==> config.mk <==
export PLATFORM = ihp-sg13g2
export DESIGN_NAME = spram_burst_ctrl_flat
export DESIGN_NICKNAME = d
export VERILOG_FILES = /design/src/rtl/spram_burst_ctrl_if.sv /design/src/rtl/spram_burst_ctrl.sv /design/src/flat_wrapper.sv
export SDC_FILE = /design/constraint.sdc
export NUM_CORES = 1
export LEC_CHECK = 0
export BUFFER_PORTS_ARGS = -buffer_cell sg13g2_buf_4
export CORE_UTILIZATION = 40
export DETAILED_ROUTE_END_ITERATION = 10
export SYNTH_ARGS = -nofsm -noshare
export SYNTH_HDL_FRONTEND = slang
export SYNTH_SLANG_ARGS = --single-unit
==> constraint.sdc <==
create_clock -name clk -period 2.78 [get_ports clk]
set_clock_uncertainty 0.1 [all_clocks]
set_input_delay 0.139 -clock clk [delete_from_list [all_inputs] [get_ports clk]]
set_output_delay 0.139 -clock clk [all_outputs]
set_load 0.02 [all_outputs]
==> src/rtl/spram_burst_ctrl_if.sv <==
// rtl/spram_burst_ctrl_if.sv - host command, write-beat and read-beat bundle for spram_burst_ctrl
interface spram_burst_ctrl_if #(
    parameter int DATA_W = 16,
    parameter int ADDR_W = 14,
    parameter int LANES  = 4
);
    logic              cmd_valid;
    logic              cmd_ready;
    logic [1:0]        cmd_op;
    logic [ADDR_W-1:0] cmd_addr;
    logic [ADDR_W-1:0] cmd_len;
    logic [LANES-1:0]  cmd_mask;
    logic [DATA_W-1:0] cmd_seed;
    logic [DATA_W-1:0] wr_data;
    logic              wr_valid;
    logic              wr_ready;
    logic [DATA_W-1:0] rd_data;
    logic              rd_valid;
    logic              done;
    logic              err;
    logic [ADDR_W-1:0] err_addr;

    modport master (
        output cmd_valid, cmd_op, cmd_addr, cmd_len, cmd_mask, cmd_seed, wr_data, wr_valid,
        input  cmd_ready, wr_ready, rd_data, rd_valid, done, err, err_addr
    );

    modport slave (
        input  cmd_valid, cmd_op, cmd_addr, cmd_len, cmd_mask, cmd_seed, wr_data, wr_valid,
        output cmd_ready, wr_ready, rd_data, rd_valid, done, err, err_addr
    );
endinterface

==> src/rtl/spram_burst_ctrl.sv <==
// rtl/spram_burst_ctrl.sv - burst WRITE/READ/FILL/VERIFY sequencer driving one single-port RAM
module spram_burst_ctrl #(
    parameter int DATA_W = 16,
    parameter int ADDR_W = 14,
    parameter int LANES  = 4
) (
    input  logic              clk,
    input  logic              reset,
    spram_burst_ctrl_if.slave bus,
    output logic [ADDR_W-1:0] mem_addr,
    output logic [LANES-1:0]  mem_we,
    output logic [DATA_W-1:0] mem_wdata,
    input  logic [DATA_W-1:0] mem_rdata
);
    typedef enum logic [2:0] {S_IDLE, S_WRITE, S_FILL, S_READ, S_DRAIN, S_DONE} state_t;

    localparam logic [1:0] OP_WRITE  = 2'b00;
    localparam logic [1:0] OP_FILL   = 2'b10;
    localparam logic [1:0] OP_VERIFY = 2'b11;

    state_t            state, state_n;
    logic [ADDR_W-1:0] cur, len, beat;
    logic [LANES-1:0]  mask;
    logic [DATA_W-1:0] seed;
    logic              verify;
    logic              rd_pend;
    logic [ADDR_W-1:0] rd_beat, rd_addr;
    logic              err_q;
    logic [ADDR_W-1:0] err_addr_q;

    logic              cmd_ready, wr_ready, adv, issue, last, accept, mismatch;
    logic [LANES-1:0]  we_raw;
    logic [DATA_W-1:0] expect_word;

    assign last        = (beat == len);
    assign accept      = (state == S_IDLE) && bus.cmd_valid;
    assign expect_word = seed + DATA_W'(rd_beat);
    assign mismatch    = rd_pend && verify && (mem_rdata != expect_word);

    always_comb begin
        state_n   = state;
        cmd_ready = 1'b0;
        wr_ready  = 1'b0;
        adv       = 1'b0;
        issue     = 1'b0;
        we_raw    = '0;
        mem_addr  = cur;
        mem_wdata = bus.wr_data;
        case (state)
            S_IDLE: begin
                cmd_ready = 1'b1;
                if (bus.cmd_valid) begin
                    case (bus.cmd_op)
                        OP_WRITE: state_n = S_WRITE;
                        OP_FILL:  state_n = S_FILL;
                        default:  state_n = S_READ;
                    endcase
                end
            end
            S_WRITE: begin
                wr_ready = 1'b1;
                if (bus.wr_valid) begin
                    we_raw = mask;
                    adv    = 1'b1;
                    if (last) state_n = S_DONE;
                end
            end
            S_FILL: begin
                we_raw    = '1;
                mem_wdata = seed + DATA_W'(beat);
                adv       = 1'b1;
                if (last) state_n = S_DONE;
            end
            S_READ: begin
                issue = 1'b1;
                adv   = 1'b1;
                if (last) state_n = S_DRAIN;
            end
            S_DRAIN: state_n = S_DONE;
            S_DONE:  state_n = S_IDLE;
            default: state_n = S_IDLE;
        endcase
    end

    // Write strobes are cut combinationally so a reset mid-burst never lands one more beat.
    assign mem_we = reset ? we_raw : '0;

    always_ff @(posedge clk) begin
        if (!reset) begin
            state      <= S_IDLE;
            cur        <= '0;
            len        <= '0;
            beat       <= '0;
            mask       <= '0;
            seed       <= '0;
            verify     <= 1'b0;
            rd_pend    <= 1'b0;
            rd_beat    <= '0;
            rd_addr    <= '0;
            err_q      <= 1'b0;
            err_addr_q <= '0;
        end else begin
            state   <= state_n;
            rd_pend <= issue;
            rd_beat <= beat;
            rd_addr <= cur;
            if (mismatch && !err_q) begin
                err_q      <= 1'b1;
                err_addr_q <= rd_addr;
            end
            if (accept) begin
                cur    <= bus.cmd_addr;
                len    <= bus.cmd_len;
                mask   <= bus.cmd_mask;
                seed   <= bus.cmd_seed;
                beat   <= '0;
                verify <= (bus.cmd_op == OP_VERIFY);
                if (bus.cmd_op == OP_VERIFY) begin
                    err_q      <= 1'b0;
                    err_addr_q <= '0;
                end
            end else if (adv) begin
                cur  <= cur + 1'b1;
                beat <= beat + 1'b1;
            end
        end
    end

    assign bus.cmd_ready = cmd_ready;
    assign bus.wr_ready  = wr_ready;
    assign bus.rd_data   = mem_rdata;
    assign bus.rd_valid  = rd_pend;
    assign bus.done      = (state == S_DONE);
    assign bus.err       = err_q;
    assign bus.err_addr  = err_addr_q;
endmodule

==> src/flat_wrapper.sv <==
// flat-port wrapper written by rule: the top's interface ports become plain ports
module spram_burst_ctrl_flat 
#(
    parameter int DATA_W = 16,
    parameter int ADDR_W = 14,
    parameter int LANES  = 4
)
  (clk, reset, mem_addr, mem_we, mem_wdata, mem_rdata, bus_cmd_valid, bus_cmd_op, bus_cmd_addr, bus_cmd_len, bus_cmd_mask, bus_cmd_seed, bus_wr_data, bus_wr_valid, bus_cmd_ready, bus_wr_ready, bus_rd_data, bus_rd_valid, bus_done, bus_err, bus_err_addr);
  spram_burst_ctrl_if #(.DATA_W(DATA_W), .ADDR_W(ADDR_W), .LANES(LANES)) bus_i ();
  input  logic clk;
  input  logic reset;
  output logic [ADDR_W-1:0] mem_addr;
  output logic [LANES-1:0] mem_we;
  output logic [DATA_W-1:0] mem_wdata;
  input  logic [DATA_W-1:0] mem_rdata;
  input wire logic [$bits(bus_i.cmd_valid)-1:0] bus_cmd_valid;
  input wire logic [$bits(bus_i.cmd_op)-1:0] bus_cmd_op;
  input wire logic [$bits(bus_i.cmd_addr)-1:0] bus_cmd_addr;
  input wire logic [$bits(bus_i.cmd_len)-1:0] bus_cmd_len;
  input wire logic [$bits(bus_i.cmd_mask)-1:0] bus_cmd_mask;
  input wire logic [$bits(bus_i.cmd_seed)-1:0] bus_cmd_seed;
  input wire logic [$bits(bus_i.wr_data)-1:0] bus_wr_data;
  input wire logic [$bits(bus_i.wr_valid)-1:0] bus_wr_valid;
  output wire logic [$bits(bus_i.cmd_ready)-1:0] bus_cmd_ready;
  output wire logic [$bits(bus_i.wr_ready)-1:0] bus_wr_ready;
  output wire logic [$bits(bus_i.rd_data)-1:0] bus_rd_data;
  output wire logic [$bits(bus_i.rd_valid)-1:0] bus_rd_valid;
  output wire logic [$bits(bus_i.done)-1:0] bus_done;
  output wire logic [$bits(bus_i.err)-1:0] bus_err;
  output wire logic [$bits(bus_i.err_addr)-1:0] bus_err_addr;
  assign bus_i.cmd_valid = bus_cmd_valid;
  assign bus_i.cmd_op = bus_cmd_op;
  assign bus_i.cmd_addr = bus_cmd_addr;
  assign bus_i.cmd_len = bus_cmd_len;
  assign bus_i.cmd_mask = bus_cmd_mask;
  assign bus_i.cmd_seed = bus_cmd_seed;
  assign bus_i.wr_data = bus_wr_data;
  assign bus_i.wr_valid = bus_wr_valid;
  assign bus_cmd_ready = bus_i.cmd_ready;
  assign bus_wr_ready = bus_i.wr_ready;
  assign bus_rd_data = bus_i.rd_data;
  assign bus_rd_valid = bus_i.rd_valid;
  assign bus_done = bus_i.done;
  assign bus_err = bus_i.err;
  assign bus_err_addr = bus_i.err_addr;
  spram_burst_ctrl #(.DATA_W(DATA_W), .ADDR_W(ADDR_W), .LANES(LANES)) u_core (.clk(clk), .reset(reset), .bus(bus_i), .mem_addr(mem_addr), .mem_we(mem_we), .mem_wdata(mem_wdata), .mem_rdata(mem_rdata));
endmodule
==> flow_summary.toml, run 1 <==
[timing]
rsz0062_at_grt = "no"
hold_ws_ps = 64.5
slew_headroom_pct = 82.6
fin_crit_sh_pct = 91.5
period_needed_ps = 2540
finalSetupViolCount = 0
tightest_slew_ps = 436
hold_violations = 0
drv_fanout = 1
finalSetupTns_ps = 0
report.final.slew_viol_count = 0
max_freq_ghz = 0.393

[synthesis]
postSynthCellCount = 881
syn_area_per_cell_sq_um = 14.6
ys_types = 38
synthesis.area_sq_mm = 0.0129
yosysWarnings = 1
synth_seq_cells = 110
synthFlopType = "dfrbpq_1"
synth_seq_area_share_pct = 41.8

[floorplanning]
num_io_pins = 155
start_util_pct = 40.6
chipHeight_um = 215
num_rows = 47
dieArea_sq_mm = 0.0461
die_w_um = 215
taps = 0
fp.coreArea_sq_mm = 0.0318

[job]
drv_cap = 0

[worst_setup_path]
critPathRequiredTime_ps = 2540
critical_path_arrival_ps = 2300
start_kind = "flop"
end_kind = "primary output"
worstSetupPathType = "reg2out"
cp_max_fo = 6

[clocking]
cts_buffer_depth = 2
cts_buffers = 17
clk_latency_ps = 300
clkTransAtPathRegs_ps = 30
cts_sinks = 110
cts_tree = "built"
post_cts_resized = 0
h-tree-depth = 4
cts_root_buffer = "buf_8"

[power_and_ir_drop]
leakage_nw = 1020
power.density_mw_per_mm2 = 287
clockPowerShare_pct = 26.5
pwr-share-seq_pct = 50.8
power_mw = 4.93
ir_drop_mv = 3.59
p_switching_mw = 1.17
power_frac_comb_pct = 22.7
internal-power_mw = 3.76
switching_share_pct = 23.7

[global_routing]
grt_pass1_vias = 6573
gr-total-overflow = 0
grt_pass1_wl_um = 43000
track_usage_pct = 8.12
grt_max_degree = 17
antenna_found_initial = 0

[routing]
drc = 0
wl_per_cell_um = 23.4
via_count = 6305
drt_iter0_markers = 325
ant_nets = 0
first_pass_iters = 4
wirelength_um = 27700
via_per_inst = 5.33

[placement]
placedCellCount = 1111
gp_congestion = 0.504
hpwl_um = 22700
port_buffers = 154

[layout]
syn2layout_area_growth_pct = 32.9
fin_cells = 1184
antenna_cells = 0
register_area_sq_mm = 0.00539
nFillCells = 1834
nNetsFinal = 1270
drive_gt1_share_pct = 15.3
multi_input_area_sq_mm = 0.00655

[outcome]
violations = "fanout limit"
status = "finished, violations left"

[worst_hold_path]
min-delay-path-class = "in2reg"
==> through the flow <==
step	setup WS [ps]	area [sq um]	utilization (%)
floorplan	743	13700	-
global placement	460	15500	48.8
detailed placement	390	15500	48.8
CTS	104	17100	53.9
global route	7.68	17100	53.9
finish	236	17100	53.9
==> kinds of logic (layout without fill, tap and decap cells) <==
kind of cell,after synthesis,after routing,synth area share (%)
AOI/OAI and AO/OA,148,148,11.4
other,1,110,0.0562
muxes,25,25,3.51
and+or+nand+nor,393,393,25.8
buffers and inverters,115,309,7.47
xor gates and xnor gates,89,89,10.0
DFF,110,110,41.8
==> synthesized netlist by cell type, drive strengths merged (14+ instances only) <==
library cell	count	area, sq um
or2	14	127
nand2	143	1040
buf	92	836
o21ai	41	372
xnor2	64	929
xor2	25	363
nand2b	15	136
a21oi	76	695
nor3	19	187
a221oi	14	203
inv	23	127
and2	74	671
dfrbpq	110	5390
mux2	25	454
nand3	20	181
nor2	69	504
==> final timing paths <==
kind / start / endpoint / slack [ps] / cells after the start
setup / recovery: u_core.seed[1]$_SDFFE_PN0P_ / mem_wdata[15] / 240 / 12
hold / removal: bus_cmd_valid / u_core.state[0]$_SDFFE_PN0P_ / 60 / 5
setup reg to reg: u_core.seed[0]$_SDFFE_PN0P_ / u_core.bus.err_addr[6]$_SDFF_PN0_ / 380 / 11
hold reg to reg: u_core.beat[8]$_SDFFE_PP0P_ / u_core.rd_beat[8]$_SDFF_PN0_ / 200 / 1
==> cell usage in the layout (no fill, tap or decap), drive strengths merged <==
| master | count |
|---|---|
| a22oi | 8 |
| nand4 | 8 |
| tiehi | 110 |
| nor2 | 69 |
| xnor2 | 64 |
| buf | 232 |
| nor2b | 4 |
| dfrbpq | 110 |
| nor4 | 10 |
| a221oi | 14 |
| inv | 25 |
| nor3 | 19 |
| or4 | 2 |
| xor2 | 25 |
| nand3 | 20 |
| a21o | 9 |
| nand2 | 143 |
| and3 | 6 |
| and2 | 74 |
| and4 | 4 |
| o21ai | 41 |
| nand3b | 3 |
| mux2 | 25 |
| dlygate4sd3 | 52 |
| or3 | 2 |
| or2 | 14 |
| nand2b | 15 |
| a21oi | 76 |
==> power by group through the flow <==
stage / registers [mW] / clock network, mW / logic (mW)
6_report: 2.50 / 1.31 / 1.12
3_3_place_gp: 2.52 / 0 / 1.07
3_5_place_dp: 2.53 / 0 / 1.08
5_1_grt: 2.52 / 1.38 / 1.25
4_1_cts: 2.51 / 1.33 / 1.13
2_1_floorplan: 2.48 / 0 / 0.719
==> per-layer routing <==
layer / wire length [um] / part of all wire [%] / vias up / GRT usage [%]
Metal1: - / - / 3470 / -
Metal3: 12300 / 44 / 76 / 13.0
Metal2: 14800 / 53 / 2759 / 20.2
Metal4: 655 / 2.4 / 0 / 0
Metal5: 0 / 0 / - / 0
==> critical path: stages (launching register included) <==
cell and delay, ps:
dfrbpq_1 210, buf_1 130, or2_1 120, a221oi_1 120, inv_1 70, a221oi_1 220
o21ai_1 180, a221oi_1 240, a221oi_1 100, nor3_2 220, nor4_1 100, a221oi_1 140
buf_4 160
==> timing repair <==
item	4_1_cts	5_1_grt
endpoints found under the setup margin	0	3
hold endpoints to repair	52	0
hold buffers	52	0
setup buffers	0	2
==> area by class of cell <==
class                   instances  share of cell area, %
tie cells                     110                   4.66
inverters                      23                  0.741
multi-input cells             655                   38.2
clock inverters                 2                 0.0635
flip-flops and latches        110                   31.4
repair buffers                267                   20.6
clock buffers                  17                   4.37
==> flip-flops by register name (all words and copies together) (netlist names) <==
name,flops
u_core.len,14
u_core.verify,1
u_core.bus.err_addr,14
u_core.rd_addr,14
u_core.bus.rd_valid,1
u_core.seed,16
u_core.mem_addr,14
u_core.rd_beat,14
u_core.beat,14
u_core.bus.err,1
u_core.mask,4
u_core.state,3
Power figures use the tool's default switching activity.
==> run 2: changes to the inputs <==
CAP_MARGIN = 20   (was unset)
clock period = 2.61 ns   (was 2.78 ns; I/O delays follow)
==> run 2 against run 1 <==
The flow still finishes with violations (fanout limit); final area increased by 0.50%; register-to-register slack got worse by 80 ps; global-route usage about the same; via count decreased by 0.21%; critical endpoint is now mem_wdata[9].
==> flow_summary.toml, run 2 (synthesis results as in run 1) <==
[worst_hold_path]
min_from = "bus_cmd_valid"
hold-path-endpoint = "u_core.state[0]$_SDFFE_PN0P_"
hold_depth = 5
min-delay-path-class = "in2reg"

[timing]
drv_fanout = 1
max_freq_ghz = 0.417
hold_ws_ps = 48.3
finalSetupViolCount = 0
tightest_slew_ps = 534
slew_headroom_pct = 78.7
rsz0062_at_grt = "no"
period_needed_ps = 2400
hold_violations = 0
fin_crit_sh_pct = 91.8
report.final.slew_viol_count = 0
finalSetupTns_ps = 0

[placement]
gp_congestion = 0.508
postPlaceCellArea_sq_mm = 0.0156
hpwl_um = 22600
port_buffers = 154

[clocking]
clkTransAtPathRegs_ps = 30
cts_tree = "built"
cts_sinks = 110
cts_buffers = 17
post_cts_resized = 0
h-tree-depth = 4
clk_latency_ps = 300
cts_root_buffer = "buf_8"
cts_buffer_depth = 2

[power_and_ir_drop]
switching_share_pct = 23.6
internal-power_mw = 4.01
ir_drop_mv = 7.81
clockPowerShare_pct = 26.5
power_mw = 5.25
power.density_mw_per_mm2 = 305
p_switching_mw = 1.24
leakage_nw = 1020
pwr-share-seq_pct = 50.7
power_frac_comb_pct = 22.8

[routing]
wl_metal4_um = 389
drc = 0
wl_metal2_um = 14800
via_count = 6292
first_pass_iters = 4
drt_iter0_markers = 240
via_per_inst = 5.27
routed.top_layer = "Metal4"
ant_nets = 0
wl_metal3_um = 12200
wirelength_um = 27400
wl_per_cell_um = 22.9

[layout]
largest_reg_flops = 16
finalInstanceArea_sq_mm = 0.0172
drive_gt1_share_pct = 15.1
nNetsFinal = 1281
syn2layout_area_growth_pct = 33.5
regMostFlops = "u_core.seed"
final_common_cell = "buf_4"
nFillCells = 1811
layout_common_cells = "buf_4 (155), nand2_1 (142), dfrbpq_1 (110), tiehi (110), a21oi_1 (75)"
antenna_cells = 0

[floorplanning]
num_rows = 47
fp.coreArea_sq_mm = 0.0318
start_util_pct = 40.6
chipHeight_um = 215
num_io_pins = 155
taps = 0
die_w_um = 215
dieArea_sq_mm = 0.0461

[worst_setup_path]
cpMostUsedCell = "o21ai_1"
critPathRequiredTime_ps = 2380
end_kind = "primary output"
r2r_cells = 11
crit_slowest_cell = "dfrbpq_1"
worstReg2RegStart = "u_core.seed[0]$_SDFFE_PN0P_"
crit_buf_inv = 3
r2r_end = "u_core.bus.err_addr[12]$_SDFF_PN0_"
crit_chain = "buf_1 > a22oi_1 > or2_1 > o21ai_1 > a221oi_1 > o21ai_1 > buf_1 > a21oi_1 > o21ai_1 > a21oi_1 > o21ai_1 > nand3_1 > buf_4"
max_stage_delay_ps = 220
start_kind = "flop"
cp_max_fo = 6
critical_path_arrival_ps = 2170
crit_family = "compound AO/OA/AOI/OAI gates"
r2r_slack_ps = 300
worstSetupPathType = "reg2out"

[global_routing]
grt_pass1_vias = 6664
grt_max_degree = 17
track_usage_pct = 8.16
grt_pass1_wl_um = 43400
gr-total-overflow = 0
antenna_found_initial = 0

[outcome]
violations = "fanout limit"
status = "finished, violations left"

[job]
drv_cap = 0
run 2: changes by cell type in the layout (fill, tap and decap cells not counted):
cell,change
buf_2,-1
buf_1,+11
buf_4,+1
run 2: worst min-delay path: cells and delay by family:
family,cells,cell delay [ps]
AO/OA/AOI/OAI,3,190
buffers and inverters,1,60
AND/OR/NAND/NOR,1,30
run 2: layout make-up:
cell class	count	area [sq um]	area share, %
repair buffers	278	3610	21.0
clock inverters	2	10.9	0.0632
multi-input cells	655	6550	38.0
tie cells	110	798	4.63
clock buffers	17	749	4.35
inverters	23	127	0.737
flip-flops and latches	110	5390	31.3
run 2: worst max path at each step:
stage,start,slack [ps],endpoint,cells after the start
6_report,u_core.seed[1]$_SDFFE_PN0P_,210,mem_wdata[9],13
5_1_grt,u_core.seed[1]$_SDFFE_PN0P_,20,mem_wdata[9],13
4_1_cts,u_core.seed[1]$_SDFFE_PN0P_,100,mem_wdata[13],12
3_5_place_dp,u_core.seed[0]$_SDFFE_PN0P_,280,u_core.bus.err_addr[6]$_SDFF_PN0_,11
2_1_floorplan,u_core.seed[10]$_SDFFE_PN0P_,570,u_core.bus.err_addr[10]$_SDFF_PN0_,12
3_3_place_gp,u_core.seed[1]$_SDFFE_PN0P_,330,mem_wdata[13],12
run 2: per-stage QoR:
stage,std cells,util [%],setup slack (ps)
detailed placement,1116,48.9,281
CTS,1188,54.0,104
finish,1195,54.2,214
global placement,1116,48.9,327
floorplan,990,-,573
global route,1195,54.2,18.9
run 2: power by group through the flow:
stage               combinational (mW)  clock [mW]  sequential (mW)
global route                      1.33        1.49             2.68
floorplan                        0.765           0             2.65
CTS                               1.20        1.42             2.67
detailed placement                1.15           0             2.69
global placement                  1.14           0             2.68
finish                            1.20        1.39             2.66
run 2: per-layer routing:
layer,track usage (%),vias up
Metal5,0,-
Metal4,0.240,0
Metal3,13.4,64
Metal2,19.6,2738
Metal1,-,3490
run 2: timing repair:
action | 4_1_cts | 5_1_grt
endpoints found under the hold margin | 52 | 0
endpoints found under the setup margin | 3 | 4
hold buffers | 52 | 0
setup buffers | 1 | 7
pin swaps | 1 | 3
